<file path="config.mk">
export PLATFORM = asap7
export DESIGN_NAME = med_pkt_gen_flat
export DESIGN_NICKNAME = d
export VERILOG_FILES = /design/src/rtl/med_pkt_gen_if.sv /design/src/rtl/med_pkt_gen.sv /design/src/flat_wrapper.sv
export SDC_FILE = /design/constraint.sdc
export NUM_CORES = 1
export LEC_CHECK = 0
export BUFFER_PORTS_ARGS = -buffer_cell BUFx2_ASAP7_75t_R
export CORE_ASPECT_RATIO = 0.5
export CORE_MARGIN = 1
export CORE_UTILIZATION = 51
export CORNER = BC
export CTS_CLUSTER_DIAMETER = 50
export DETAILED_ROUTE_END_ITERATION = 10
export PLACE_DENSITY = 0.69
export SYNTH_ARGS = -nofsm -noshare
export SYNTH_HDL_FRONTEND = slang
export SYNTH_SLANG_ARGS = --single-unit
</file>
<file path="constraint.sdc">
# times in ps, capacitances in fF
create_clock -name clk -period 480 [get_ports clk]
set_clock_uncertainty 15 [all_clocks]
set_input_delay 96 -clock clk [delete_from_list [all_inputs] [get_ports clk]]
set_output_delay 96 -clock clk [all_outputs]
set_load 10 [all_outputs]
</file>
<file path="src/rtl/med_pkt_gen_if.sv">
// Measurement-FIFO and report-packet bus bundle for med_pkt_gen.
// Latency: n/a (wires only).
// Backpressure: the FIFO side is pop-on-rd_en; the packet side transfers a word when out_wr=1 (out_wr only rises with out_rdy).
// Ports: med_dout/med_empty -> FIFO head and empty flag; med_rd_en <- pop strobe;
//        out_data/out_ctrl/out_wr <- packet words; out_rdy -> downstream can take a word.
// master = the packet generator, slave = the FIFO and output-queue side.
interface med_pkt_gen_if #(
  parameter int DATA_WIDTH = 64,
  parameter int CTRL_WIDTH = DATA_WIDTH / 8
);
  logic [DATA_WIDTH-1:0] med_dout;
  logic                  med_empty;
  logic                  med_rd_en;
  logic [DATA_WIDTH-1:0] out_data;
  logic [CTRL_WIDTH-1:0] out_ctrl;
  logic                  out_wr;
  logic                  out_rdy;

  modport master (
    input  med_dout, med_empty, out_rdy,
    output med_rd_en, out_data, out_ctrl, out_wr
  );

  modport slave (
    output med_dout, med_empty, out_rdy,
    input  med_rd_en, out_data, out_ctrl, out_wr
  );
endinterface

</file>
<file path="src/rtl/med_pkt_gen.sv">
// Packs 2-word latency records from the measurement FIFO into NetFPGA-style report packets.
// Latency: a packet starts the cycle after the record that fills it; a partial packet after FLUSH_TIMEOUT idle cycles.
// Backpressure: out_rdy=0 freezes the send FSM with data/ctrl held; no FIFO pops while a packet is being sent.
// Ports: clk, reset (synchronous, active-low), enable (gates new pops only),
//        bus (med_pkt_gen_if.master): med_dout/med_empty/med_rd_en FIFO side, out_data/out_ctrl/out_wr/out_rdy packet side.
// Header word layouts assume a 64-bit data bus.
module med_pkt_gen #(
  parameter int          DATA_WIDTH    = 64,
  parameter int          CTRL_WIDTH    = DATA_WIDTH / 8,
  parameter int          RECS_PER_PKT  = 8,
  parameter int          FLUSH_TIMEOUT = 1024,
  parameter logic [15:0] OUT_PORT      = 16'h0001,
  parameter logic [15:0] SRC_PORT_ID   = 16'h0000,
  parameter logic [47:0] DST_MAC       = 48'hFFFF_FFFF_FFFF,
  parameter logic [47:0] SRC_MAC       = 48'h00_4E_46_32_43_00,
  parameter logic [15:0] ETHERTYPE     = 16'h88B5
) (
  input  logic          clk,
  input  logic          reset,
  input  logic          enable,
  med_pkt_gen_if.master bus
);

  localparam int CNT_W  = 4;                              // RECS_PER_PKT <= 15
  localparam int IDX_W  = CNT_W + 1;                      // {rec_cnt, half}
  localparam int BUF_AW = $clog2(2 * RECS_PER_PKT);
  localparam int TMR_W  = $clog2(FLUSH_TIMEOUT + 1);

  localparam logic [CNT_W-1:0] RECS_MAX = CNT_W'(RECS_PER_PKT);
  localparam logic [TMR_W-1:0] TMR_LAST = TMR_W'(FLUSH_TIMEOUT - 1);

  typedef enum logic [2:0] {
    COLLECT  = 3'd0,
    HDR_IOQ  = 3'd1,
    HDR_ETH0 = 3'd2,
    HDR_ETH1 = 3'd3,
    PAYLOAD  = 3'd4
  } state_t;

  typedef struct packed {
    logic [15:0] out_port;
    logic [15:0] word_len;
    logic [15:0] src_port;
    logic [15:0] byte_len;
  } ioq_hdr_t;

  state_t                state, state_nxt;
  logic [CNT_W-1:0]      rec_cnt;
  logic [CNT_W-1:0]      pkt_recs;
  logic                  half;
  logic [TMR_W-1:0]      timer;
  logic [15:0]           seq;
  logic [IDX_W-1:0]      word_idx;
  logic [DATA_WIDTH-1:0] rec_buf [2*RECS_PER_PKT];

  logic                  pop;
  logic                  flush_full;
  logic                  flush_tmo;
  logic                  xfer;
  logic                  last_word;
  logic [IDX_W-1:0]      last_idx;
  logic [15:0]           word_len;
  ioq_hdr_t              ioq_hdr;

  logic                  med_rd_en_c;
  logic                  out_wr_c;
  logic [DATA_WIDTH-1:0] out_data_c;
  logic [CTRL_WIDTH-1:0] out_ctrl_c;

  assign flush_full = (rec_cnt == RECS_MAX);
  assign flush_tmo  = (rec_cnt != '0) && !half && (timer == TMR_LAST);

  // Pops are held off on the timeout-flush cycle: a word A taken then would
  // leave half=1 across the packet and misalign the next record.
  assign pop = reset && (state == COLLECT) && enable && !bus.med_empty &&
               (rec_cnt < RECS_MAX) && !flush_tmo;

  assign xfer      = reset && (state != COLLECT) && bus.out_rdy;
  assign last_idx  = {pkt_recs, 1'b0} - IDX_W'(1);
  assign last_word = (state == PAYLOAD) && (word_idx == last_idx);

  assign word_len = 16'd2 + 16'({pkt_recs, 1'b0});
  assign ioq_hdr  = '{out_port: OUT_PORT,
                      word_len: word_len,
                      src_port: SRC_PORT_ID,
                      byte_len: {word_len[12:0], 3'b000}};

  // State register
  always_ff @(posedge clk) begin
    if (!reset) state <= COLLECT;
    else        state <= state_nxt;
  end

  // Next state
  always_comb begin
    state_nxt = state;
    case (state)
      COLLECT:  if (flush_full || flush_tmo) state_nxt = HDR_IOQ;
      HDR_IOQ:  if (xfer) state_nxt = HDR_ETH0;
      HDR_ETH0: if (xfer) state_nxt = HDR_ETH1;
      HDR_ETH1: if (xfer) state_nxt = PAYLOAD;
      PAYLOAD:  if (xfer && last_word) state_nxt = COLLECT;
      default:  state_nxt = COLLECT;
    endcase
  end

  // Outputs
  always_comb begin
    med_rd_en_c = pop;
    out_wr_c    = 1'b0;
    out_data_c  = '0;
    out_ctrl_c  = '0;
    case (state)
      HDR_IOQ: begin
        out_wr_c   = xfer;
        out_ctrl_c = CTRL_WIDTH'(8'hFF);
        out_data_c = DATA_WIDTH'(ioq_hdr);
      end
      HDR_ETH0: begin
        out_wr_c   = xfer;
        out_data_c = DATA_WIDTH'({DST_MAC, SRC_MAC[47:32]});
      end
      HDR_ETH1: begin
        out_wr_c   = xfer;
        out_data_c = DATA_WIDTH'({SRC_MAC[31:0], ETHERTYPE, seq});
      end
      PAYLOAD: begin
        out_wr_c   = xfer;
        out_data_c = rec_buf[BUF_AW'(word_idx)];
        out_ctrl_c = last_word ? CTRL_WIDTH'(8'h01) : '0;
      end
      default: ;
    endcase
  end

  assign bus.med_rd_en = med_rd_en_c;
  assign bus.out_wr    = out_wr_c;
  assign bus.out_data  = out_data_c;
  assign bus.out_ctrl  = out_ctrl_c;

  // Record counters, flush timer, packet sequencing
  always_ff @(posedge clk) begin
    if (!reset) begin
      rec_cnt  <= '0;
      pkt_recs <= '0;
      half     <= 1'b0;
      timer    <= '0;
      seq      <= '0;
      word_idx <= '0;
    end else if (state == COLLECT) begin
      if (pop) begin
        half <= ~half;
        if (half) begin
          rec_cnt <= rec_cnt + CNT_W'(1);
          timer   <= '0;
        end
      end else if ((rec_cnt != '0) && !half) begin
        // Only idle time between complete records counts towards a flush;
        // a half-received record waits for its word B indefinitely.
        timer <= timer + TMR_W'(1);
      end
      if (flush_full || flush_tmo) begin
        pkt_recs <= rec_cnt;
        word_idx <= '0;
      end
    end else if (xfer && (state == PAYLOAD)) begin
      word_idx <= word_idx + IDX_W'(1);
      if (last_word) begin
        seq     <= seq + 16'd1;
        rec_cnt <= '0;
        timer   <= '0;
      end
    end
  end

  // Record buffer, addressed {rec_cnt, half}
  always_ff @(posedge clk) begin
    if (pop) rec_buf[BUF_AW'({rec_cnt, half})] <= bus.med_dout;
  end

endmodule

</file>
<file path="src/flat_wrapper.sv">
// flat-port wrapper written by rule: the top's interface ports become plain ports
module med_pkt_gen_flat 
#(
  parameter int          DATA_WIDTH    = 64,
  parameter int          CTRL_WIDTH    = DATA_WIDTH / 8,
  parameter int          RECS_PER_PKT  = 8,
  parameter int          FLUSH_TIMEOUT = 1024,
  parameter logic [15:0] OUT_PORT      = 16'h0001,
  parameter logic [15:0] SRC_PORT_ID   = 16'h0000,
  parameter logic [47:0] DST_MAC       = 48'hFFFF_FFFF_FFFF,
  parameter logic [47:0] SRC_MAC       = 48'h00_4E_46_32_43_00,
  parameter logic [15:0] ETHERTYPE     = 16'h88B5
)
  (clk, reset, enable, bus_med_dout, bus_med_empty, bus_out_rdy, bus_med_rd_en, bus_out_data, bus_out_ctrl, bus_out_wr);
  med_pkt_gen_if #(.DATA_WIDTH(DATA_WIDTH), .CTRL_WIDTH(CTRL_WIDTH)) bus_i ();
  input  logic clk;
  input  logic reset;
  input  logic enable;
  input wire logic [$bits(bus_i.med_dout)-1:0] bus_med_dout;
  input wire logic [$bits(bus_i.med_empty)-1:0] bus_med_empty;
  input wire logic [$bits(bus_i.out_rdy)-1:0] bus_out_rdy;
  output wire logic [$bits(bus_i.med_rd_en)-1:0] bus_med_rd_en;
  output wire logic [$bits(bus_i.out_data)-1:0] bus_out_data;
  output wire logic [$bits(bus_i.out_ctrl)-1:0] bus_out_ctrl;
  output wire logic [$bits(bus_i.out_wr)-1:0] bus_out_wr;
  assign bus_i.med_dout = bus_med_dout;
  assign bus_i.med_empty = bus_med_empty;
  assign bus_i.out_rdy = bus_out_rdy;
  assign bus_med_rd_en = bus_i.med_rd_en;
  assign bus_out_data = bus_i.out_data;
  assign bus_out_ctrl = bus_i.out_ctrl;
  assign bus_out_wr = bus_i.out_wr;
  med_pkt_gen #(.DATA_WIDTH(DATA_WIDTH), .CTRL_WIDTH(CTRL_WIDTH), .RECS_PER_PKT(RECS_PER_PKT), .FLUSH_TIMEOUT(FLUSH_TIMEOUT), .OUT_PORT(OUT_PORT), .SRC_PORT_ID(SRC_PORT_ID), .DST_MAC(DST_MAC), .SRC_MAC(SRC_MAC), .ETHERTYPE(ETHERTYPE)) u_core (.clk(clk), .reset(reset), .enable(enable), .bus(bus_i));
endmodule
</file>
==> results of run 1 <==
-- power groups by stage --
stage               combinational (mW)  sequential, mW  clock, mW
floorplan                         1.54            4.04          0
CTS                               1.79            3.94       2.86
finish                            1.81            3.93       2.85
detailed placement                1.78            4.06          0
global route                      1.87            3.94       2.95
global placement                  1.77            4.06          0
-- how the worst max path moves through the flow --
stage / endpoint / slack (ps) / cells past startpoint
5_1_grt: bus_out_data[23] / -7 / 9
2_1_floorplan: bus_out_data[4] / 120 / 9
3_5_place_dp: bus_out_data[17] / 65 / 8
3_3_place_gp: bus_out_data[61] / 63 / 7
6_report: bus_out_data[24] / 3 / 9
4_1_cts: bus_out_data[49] / -0.3 / 8
-- Yosys cell counts (3+ instances only) --
master    count  area [um^2]
BUFx3       117         10.2
OAI21x1      72         8.40
DFFHQNx1   1072          313
AO221x1       6        0.875
OR4x1        16         1.63
AND3x1       79         6.91
AND5x1        3        0.350
BUFx2       394         28.7
AO222x2       3        0.525
BUFx6f       12         1.75
OA211x2     471         54.9
INVx1       499         21.8
OR2x2        56         4.90
NOR2x1       14         1.22
AND4x1        8        0.816
AND2x2      100         8.75
AO21x1      265         23.2
NAND2x1    1435          126
OR3x1       202         17.7
XOR2x2        3        0.481
BUFx4f       19         2.22
AO32x1        5        0.583
OR5x1        10         1.17
OA21x2     1040          106
OR4x2         4        0.467
XNOR2x2      17         2.73
-- routing by layer --
layer | wire length, um | GRT usage (%) | vias up
M2 | 7200 | 32.2 | 29158
M6 | 2 | 0 | 0
M3 | 7770 | 23.5 | 3052
M5 | 330 | 1.55 | 5
M7 | 0 | 0 | -
M4 | 1860 | 2.05 | 237
M1 | - | - | 19263
-- cell type report --
cell class / count / area, um^2 / area share (%)
Clock buffer: 76 / 26.3 / 3.40
Clock inverter: 11 / 1.14 / 0.147
Inverter: 500 / 22.1 / 2.85
Multi-Input combinational cell: 3819 / 369 / 47.6
Sequential cell: 1072 / 313 / 40.3
Tap cell: 299 / 8.72 / 1.12
Timing Repair Buffer: 348 / 34.9 / 4.50
-- through the flow --
step                total power [mW]  area [um^2]  setup slack, ps  hold slack (ps)  instances
global route                    8.76          775            -7.30             28.6       6125
detailed placement              5.84          744             65.1             25.8       6021
finish                          8.59          775             2.63             26.8       6125
floorplan                       5.58          746              120             23.1       5933
global placement                5.83          744             63.2             24.8       6021
CTS                             8.59          772           -0.301             23.7       6114
-- state kept, by name, summed over array words and instances (netlist names), named ones only --
| register | cells |
|---|---|
| u_core.timer | 11 |
| u_core.rec_buf | 1024 |
| u_core.rec_cnt | 4 |
| u_core.half | 1 |
| u_core.seq | 16 |
| u_core.word_idx | 5 |
| u_core.state | 3 |
| u_core.pkt_recs | 4 |
-- cell families (layout without fill, tap and decap cells) --
group / Yosys count / count (layout)
buf+inv: 1042 / 935
compound gates: 1869 / 1869
xor+xnor: 20 / 20
flops: 1072 / 1072
simple gates: 1930 / 1930
-- what timing repair did --
action,CTS,global route
pin swaps,2,21
gates cloned,0,5
gates resized for setup,11,63
setup buffers,6,6
setup endpoints to repair,63,48
==> flow_summary.ini, run 1 <==
[status]
status = complete, no violations

[sta]
fmax_mhz = 2090
drv_slew = 0
rsz0062_at_grt = yes
fin_crit_sh_pct = 99.5
worstMarginPinSlew_ps = 230
hold_violations = 0
fin_tns_setup_ps = 0
final-setup-viol-count = 0
max_slew_margin_pct = 28.0
layout_min_cycle_time_ps = 477

[power_and_ir_drop]
pwr-share-clk_pct = 33.2
seq_power_share_pct = 45.8
power.leakage_nw = 597
power_density_nw_per_um2 = 11100
peakVddDrop_mv = 5.34
combPwrFrac_pct = 21.0
p_sw_mw = 2.31
internal_power_mw = 6.28
p_sw_share_pct = 26.9

[cts]
htreeDepth = 2
clockBufferDepth = 3
root_buffer = BUFx16f
tritoncts = built
cts_sinks = 1072
cts_hold_buf = 0
clk_pin_slew_ps = 17
cts_buffers = 49
worstSkewPairLatency_ps = 77

[cells_and_area]
nNetsFinal = 5859
drive_above_1_share_pct = 37.0
final_common_cell = NAND2x1
antenna_cells = 0
synthToLayoutAreaGrowth_pct = 3.86
fill_cells = 7185
final_cell_mix = NAND2x1, DFFHQNx1, OA21x2, INVx1, OA211x2
final_core_util_pct = 53.7

[global_routing]
grt_overflow = 0
grt_pass1_vias = 44804
grt_pass1_wl_um = 25400
grtUsageTotal_pct = 12.2
grt_max_degree = 103

[route]
vias = 51715
drt_first_pass_iters = 6
wl_per_cell_um = 2.80
drc = 0
postRouteAntennaNets = 0
via_per_inst = 8.44
drt-initial-drc-count = 1118
wirelength_um = 17200

[die]
die_h_um = 29.1
placementRows = 99
boundaryPins = 143
die_x_um = 56.1
start_util_pct = 51.7
core_area_um2 = 1440
dieArea_um2 = 1630

[critical_path]
critPathKind = reg2out
arrival_ps = 366
cp-end-kind = output pin
crit_slowest_cell = DFFHQNx3
path_max_fanout = 33
r2r-end = u_core.rec_buf[11][47]
crit_chain = BUFx6f, INVx6, BUFx3, OA211x2, OR3x1, AND3x1, AO21x1, AO21x1, BUFx2
path_buf_inv = 4
required_ps = 369
cp-start-kind = register
worstRegToRegCells = 7
crit_path_frequent_cell = AO21x1
rrSetupSlack_ps = 59
r2r-start = u_core.state[0]
cp_top_family = buffers and inverters
max_stage_delay_ps = 59

[hold_path]
worst_hold_path.endpoint = u_core.timer[9]
worst_hold_path.num_cells = 1
min_path_type = reg2reg
worstHoldStart = u_core.timer[9]

[synthesis]
async_flop_share_pct = 0
ys_types = 35
synth-simple-area-share_pct = 22.8
synth_nets = 6002
ys_warn_count = 1
seq_area_frac_synth_pct = 41.9
synth_comb_area_leader = compound AO/OA/AOI/OAI gates
ys_ff_latch = 1072
netlist_instances = 5933
synth_fa_ha_area_share_pct = 0
synthesis.area_um2 = 746
synth-xor-area-share_pct = 0.430
synth_flop_cell = DFFHQNx1
syn_area_per_cell_um2 = 0.126
synth_compound_area_share_pct = 26.2

[job]
max-cap-violations = 0

[placement]
port_buffers = 142
gp_congestion = 0.565
hpwl_um = 10500
No activity file was read; power rests on OpenSTA's default activity.
==> run 2, diff against run 1 <==
PLACE_DENSITY = 0.77   (was 0.69)
==> flow_summary.ini, run 2 (synthesized netlist as in run 1, its figures left out) <==
[cells_and_area]
largest_reg_flops = 1024
regMostFlops = u_core.rec_buf
fin_area_um2 = 773
final_cell_mix = NAND2x1, DFFHQNx1, OA21x2, INVx1, OA211x2
reg.largest.list = u_core.rec_buf: 1024 flops, u_core.seq: 16 flops, u_core.timer: 11 flops
drive_above_1_share_pct = 36.7
fill_cells = 6815
final_common_cell = NAND2x1
synthToLayoutAreaGrowth_pct = 3.61
nNetsFinal = 5831
stdcell_count = 6100
antenna_cells = 0
final_core_util_pct = 53.5

[die]
boundaryPins = 143
placementRows = 99
die_x_um = 56.1
dieArea_um2 = 1630
start_util_pct = 51.7
core_area_um2 = 1440
die_h_um = 29.1

[global_routing]
grtUsageTotal_pct = 11.7
grt_pass1_wl_um = 24800
grt_max_degree = 120
grt_overflow = 0
grt_pass1_vias = 45623

[cts]
clockBufferDepth = 3
cts_hold_buf = 0
cts_sinks = 1072
clk_pin_slew_ps = 14
root_buffer = BUFx16f
tritoncts = built
worstSkewPairLatency_ps = 75
htreeDepth = 2
cts_buffers = 49

[critical_path]
arrival_ps = 442
worstRegToRegCells = 7
critPathKind = reg2out
path_max_fanout = 119
cp-start-kind = register
required_ps = 369
cp-end-kind = output pin

[sta]
final-setup-viol-count = 9
worstMarginPinSlew_ps = 334
whs_ps = 25.8
fin_crit_sh_pct = 115
hold_violations = 0
drv_slew = 20
layout_min_cycle_time_ps = 553
rsz0062_at_grt = yes
fin_tns_setup_ps = -404
fmax_mhz = 1810
max_slew_margin_pct = -4.47
layout_setup_ws_ps = -73.3

[power_and_ir_drop]
seq_power_share_pct = 45.8
peakVddDrop_mv = 5.48
combPwrFrac_pct = 20.6
p_sw_share_pct = 26.8
pwr-share-clk_pct = 33.6
internal_power_mw = 6.29
finalPower_mw = 8.59
power.leakage_nw = 592
p_sw_mw = 2.30
power_density_nw_per_um2 = 11100

[route]
wl_m3_um = 7840
vias = 51274
postRouteAntennaNets = 0
wl_per_cell_um = 2.70
via_per_inst = 8.41
drt_first_pass_iters = 4
drt-initial-drc-count = 1019
wirelength_um = 16500
wl_m2_um = 6120
wl_m4_um = 2050
drc = 0

[placement]
port_buffers = 142
dp_slack_ps = 59.7
dp_cells = 5996
gp_congestion = 0.565
place_area_um2 = 742
hpwl_um = 9820

[status]
violations = slew limit, setup timing
status = finished with violations

[hold_path]
min_path_type = reg2reg
worst_hold_path.num_cells = 1

[job]
max-cap-violations = 0
run 2: cell types whose count changed in the layout (fill, tap and decap cells not counted), moves of 3 or more:
cell	previous run	this run
BUFx12f	3	0
BUFx2	134	139
BUFx24	50	53
BUFx3	133	109
BUFx6f	71	64
run 2: layer usage:
metal  vias up  track usage, %  share of wire [%]
M5           0            2.08                2.8
M4         294            2.34                 12
M2       28542            28.5                 37
M7           -               0                  0
M1       19210               -                  -
M6           0               0                  0
M3        3228            24.0                 48
run 2: repair_timing:
action                     in CTS  in global routing
gates cloned                    1                  3
resized for setup               4                 12
pin swaps                       1                  6
setup buffers                   7                  3
setup endpoints to repair      53                 29
hold endpoints to repair        0                  0
run 2: worst max-delay path: stages (launching register included):
cell and delay, ps:
DFFHQNx3 52, BUFx6f 18, BUFx24 27, OA211x2 71, OR3x1 23, AND3x1 13, AO21x1 15, AO21x1 14
BUFx2 25
run 2: area by class of cell:
type / instances / area (um^2) / share of cell area, %
multi-input cells: 3819 / 369 / 47.8
flip-flops and latches: 1072 / 313 / 40.4
repair buffers: 320 / 31.8 / 4.11
clock buffers: 75 / 26.6 / 3.44
inverters: 500 / 22.0 / 2.84
well taps: 299 / 8.72 / 1.13
clock inverters: 15 / 2.25 / 0.290
run 2: power groups by stage:
stage	clock (mW)	combinational (mW)	sequential, mW
3_5_place_dp	0	1.75	4.07
5_1_grt	2.98	1.83	3.94
6_report	2.89	1.77	3.94
2_1_floorplan	0	1.54	4.04
3_3_place_gp	0	1.75	4.06
4_1_cts	2.89	1.77	3.94
run 2: worst paths after layout:
| kind | startpoint | endpoint | slack (ps) |
|---|---|---|---|
| worst max-delay path | register | bus_out_data[24] | -73 |
| worst min-delay path | u_core.timer[9] | u_core.timer[9] | 26 |
| worst min register to register | u_core.timer[9] | u_core.timer[9] | 26 |
| worst max register to register | u_core.state[2] | u_core.rec_buf[0][39] | 46 |
==> run 3, diff against run 2 <==
CELL_PAD_IN_SITES_DETAIL_PLACEMENT = 0   (was unset)
CELL_PAD_IN_SITES_GLOBAL_PLACEMENT = 1   (was unset)
CTS_BUF_LIST = BUFx8_ASAP7_75t_R   (was unset)
PLACE_DENSITY = 0.81   (was 0.77)
==> flow_summary.ini, run 3 (synthesized netlist as in run 1, its figures left out) <==
[critical_path]
max_stage_delay_ps = 52
cp-end-kind = output pin
r2r-start = u_core.state[0]
required_ps = 369
path_buf_inv = 4
critPathKind = reg2out
cp-start-kind = register
rrSetupSlack_ps = 78
r2r-end = u_core.rec_buf[5][29]
crit_slowest_cell = DFFHQNx3
arrival_ps = 372
cp_top_family = buffers and inverters
setup.worst_path.end = bus_out_data[53]
crit_cells = 9
path_max_fanout = 54
worstRegToRegCells = 8
crit_chain = BUFx12f, BUFx12f, BUFx24, OA211x2, OR3x1, AND3x1, AO21x1, AO21x1, BUFx3

[cts]
clk_pin_slew_ps = 12
cts_sinks = 1072
clockBufferDepth = 3
tritoncts = built
cts_hold_buf = 0
root_buffer = BUFx8
worstSkewPairLatency_ps = 81
htreeDepth = 3
cts_buffers = 111

[global_routing]
grt_overflow = 0
grt_pass1_vias = 45103
grt_max_degree = 82
grt_pass1_wl_um = 25600
grtUsageTotal_pct = 12.4

[route]
drt_first_pass_iters = 5
wl_per_cell_um = 2.78
postRouteAntennaNets = 0
wirelength_um = 17300
drt-initial-drc-count = 1161
drc = 0
vias = 51929
via_per_inst = 8.34

[cells_and_area]
reg.largest.list = u_core.rec_buf: 1024 flops, u_core.seq: 16 flops, u_core.timer: 11 flops
drive_above_1_share_pct = 37.4
largest_reg_flops = 1024
final_core_util_pct = 53.8
final_cell_mix = NAND2x1, DFFHQNx1, OA21x2, INVx1, OA211x2
nNetsFinal = 5909
fin_area_um2 = 777
antenna_cells = 0
stdcell_count = 6223
synthToLayoutAreaGrowth_pct = 4.10
final_common_cell = NAND2x1
regMostFlops = u_core.rec_buf

[sta]
whs_ps = 26.0
fmax_mhz = 2070
rsz0062_at_grt = yes
fin_crit_sh_pct = 101
worstMarginPinSlew_ps = 189
layout_setup_ws_ps = -2.70
final-setup-viol-count = 4
fin_tns_setup_ps = -7.82
drv_slew = 0
hold_violations = 0
max_slew_margin_pct = 41.1
layout_min_cycle_time_ps = 483

[placement]
port_buffers = 142
dp_cells = 6017
place_area_um2 = 745
hpwl_um = 10600
gp_congestion = 0.565
dp_slack_ps = 75.1

[status]
violations = setup timing
status = finished with violations

[die]
die_x_um = 56.1
dieArea_um2 = 1630
core_area_um2 = 1440
placementRows = 99
die_h_um = 29.1
boundaryPins = 143
start_util_pct = 51.7

[power_and_ir_drop]
finalPower_mw = 8.36
peakVddDrop_mv = 6.90
power.leakage_nw = 597
power_density_nw_per_um2 = 10800

[job]
max-cap-violations = 0

[hold_path]
min_path_type = reg2reg
## run 3: cell count changes in the layout (fill, tap and decap cells not counted), moves of 11 or more
cell    delta
BUFx8    +145
BUFx3     +11
BUFx2     -22
INVx1     +40
BUFx24    -48
## run 3: how the worst min path moves through the flow
stage,from,endpoint,cells after the start
2_1_floorplan,u_core.timer[9],u_core.timer[9],1
3_3_place_gp,u_core.timer[9],u_core.timer[9],1
3_5_place_dp,u_core.timer[9],u_core.timer[9],1
4_1_cts,bus_med_dout[56],u_core.rec_buf[8][56],2
5_1_grt,bus_med_dout[56],u_core.rec_buf[11][56],2
6_report,u_core.timer[9],u_core.timer[9],1
## run 3: routing by layer
metal,wire [um],global-route usage [%],up-vias
M7,0,0,-
M6,0,0,0
M5,365,1.85,0
M4,1860,3.07,320
M3,7980,24.2,3025
M2,7120,31.3,29173
M1,-,-,19411
## run 3: where the power goes
| group | leakage (nW) | switching [mW] | internal [mW] |
|---|---|---|---|
| combinational | 434 | 0.918 | 0.895 |
| sequential | 139 | 0.181 | 3.76 |
| clock | 23.3 | 1.21 | 1.39 |
| total | 597 | 2.31 | 6.05 |
## run 3: final cells by class
type | count | area, um^2
fill | 7365 | 668
multi-input combinational | 3819 | 369
sequential | 1072 | 313
timing repair buffer | 336 | 36.2
clock buffer | 146 | 25.5
inverter | 500 | 22.0
tap | 299 | 8.72
clock inverter | 51 | 2.46
## run 3: timing repair
action / 4_1_cts / 5_1_grt
pin swaps: 0 / 76
setup buffers: 3 / 4
gates cloned: 0 / 2
gates resized for setup: 8 / 80
setup endpoints to repair: 56 / 49
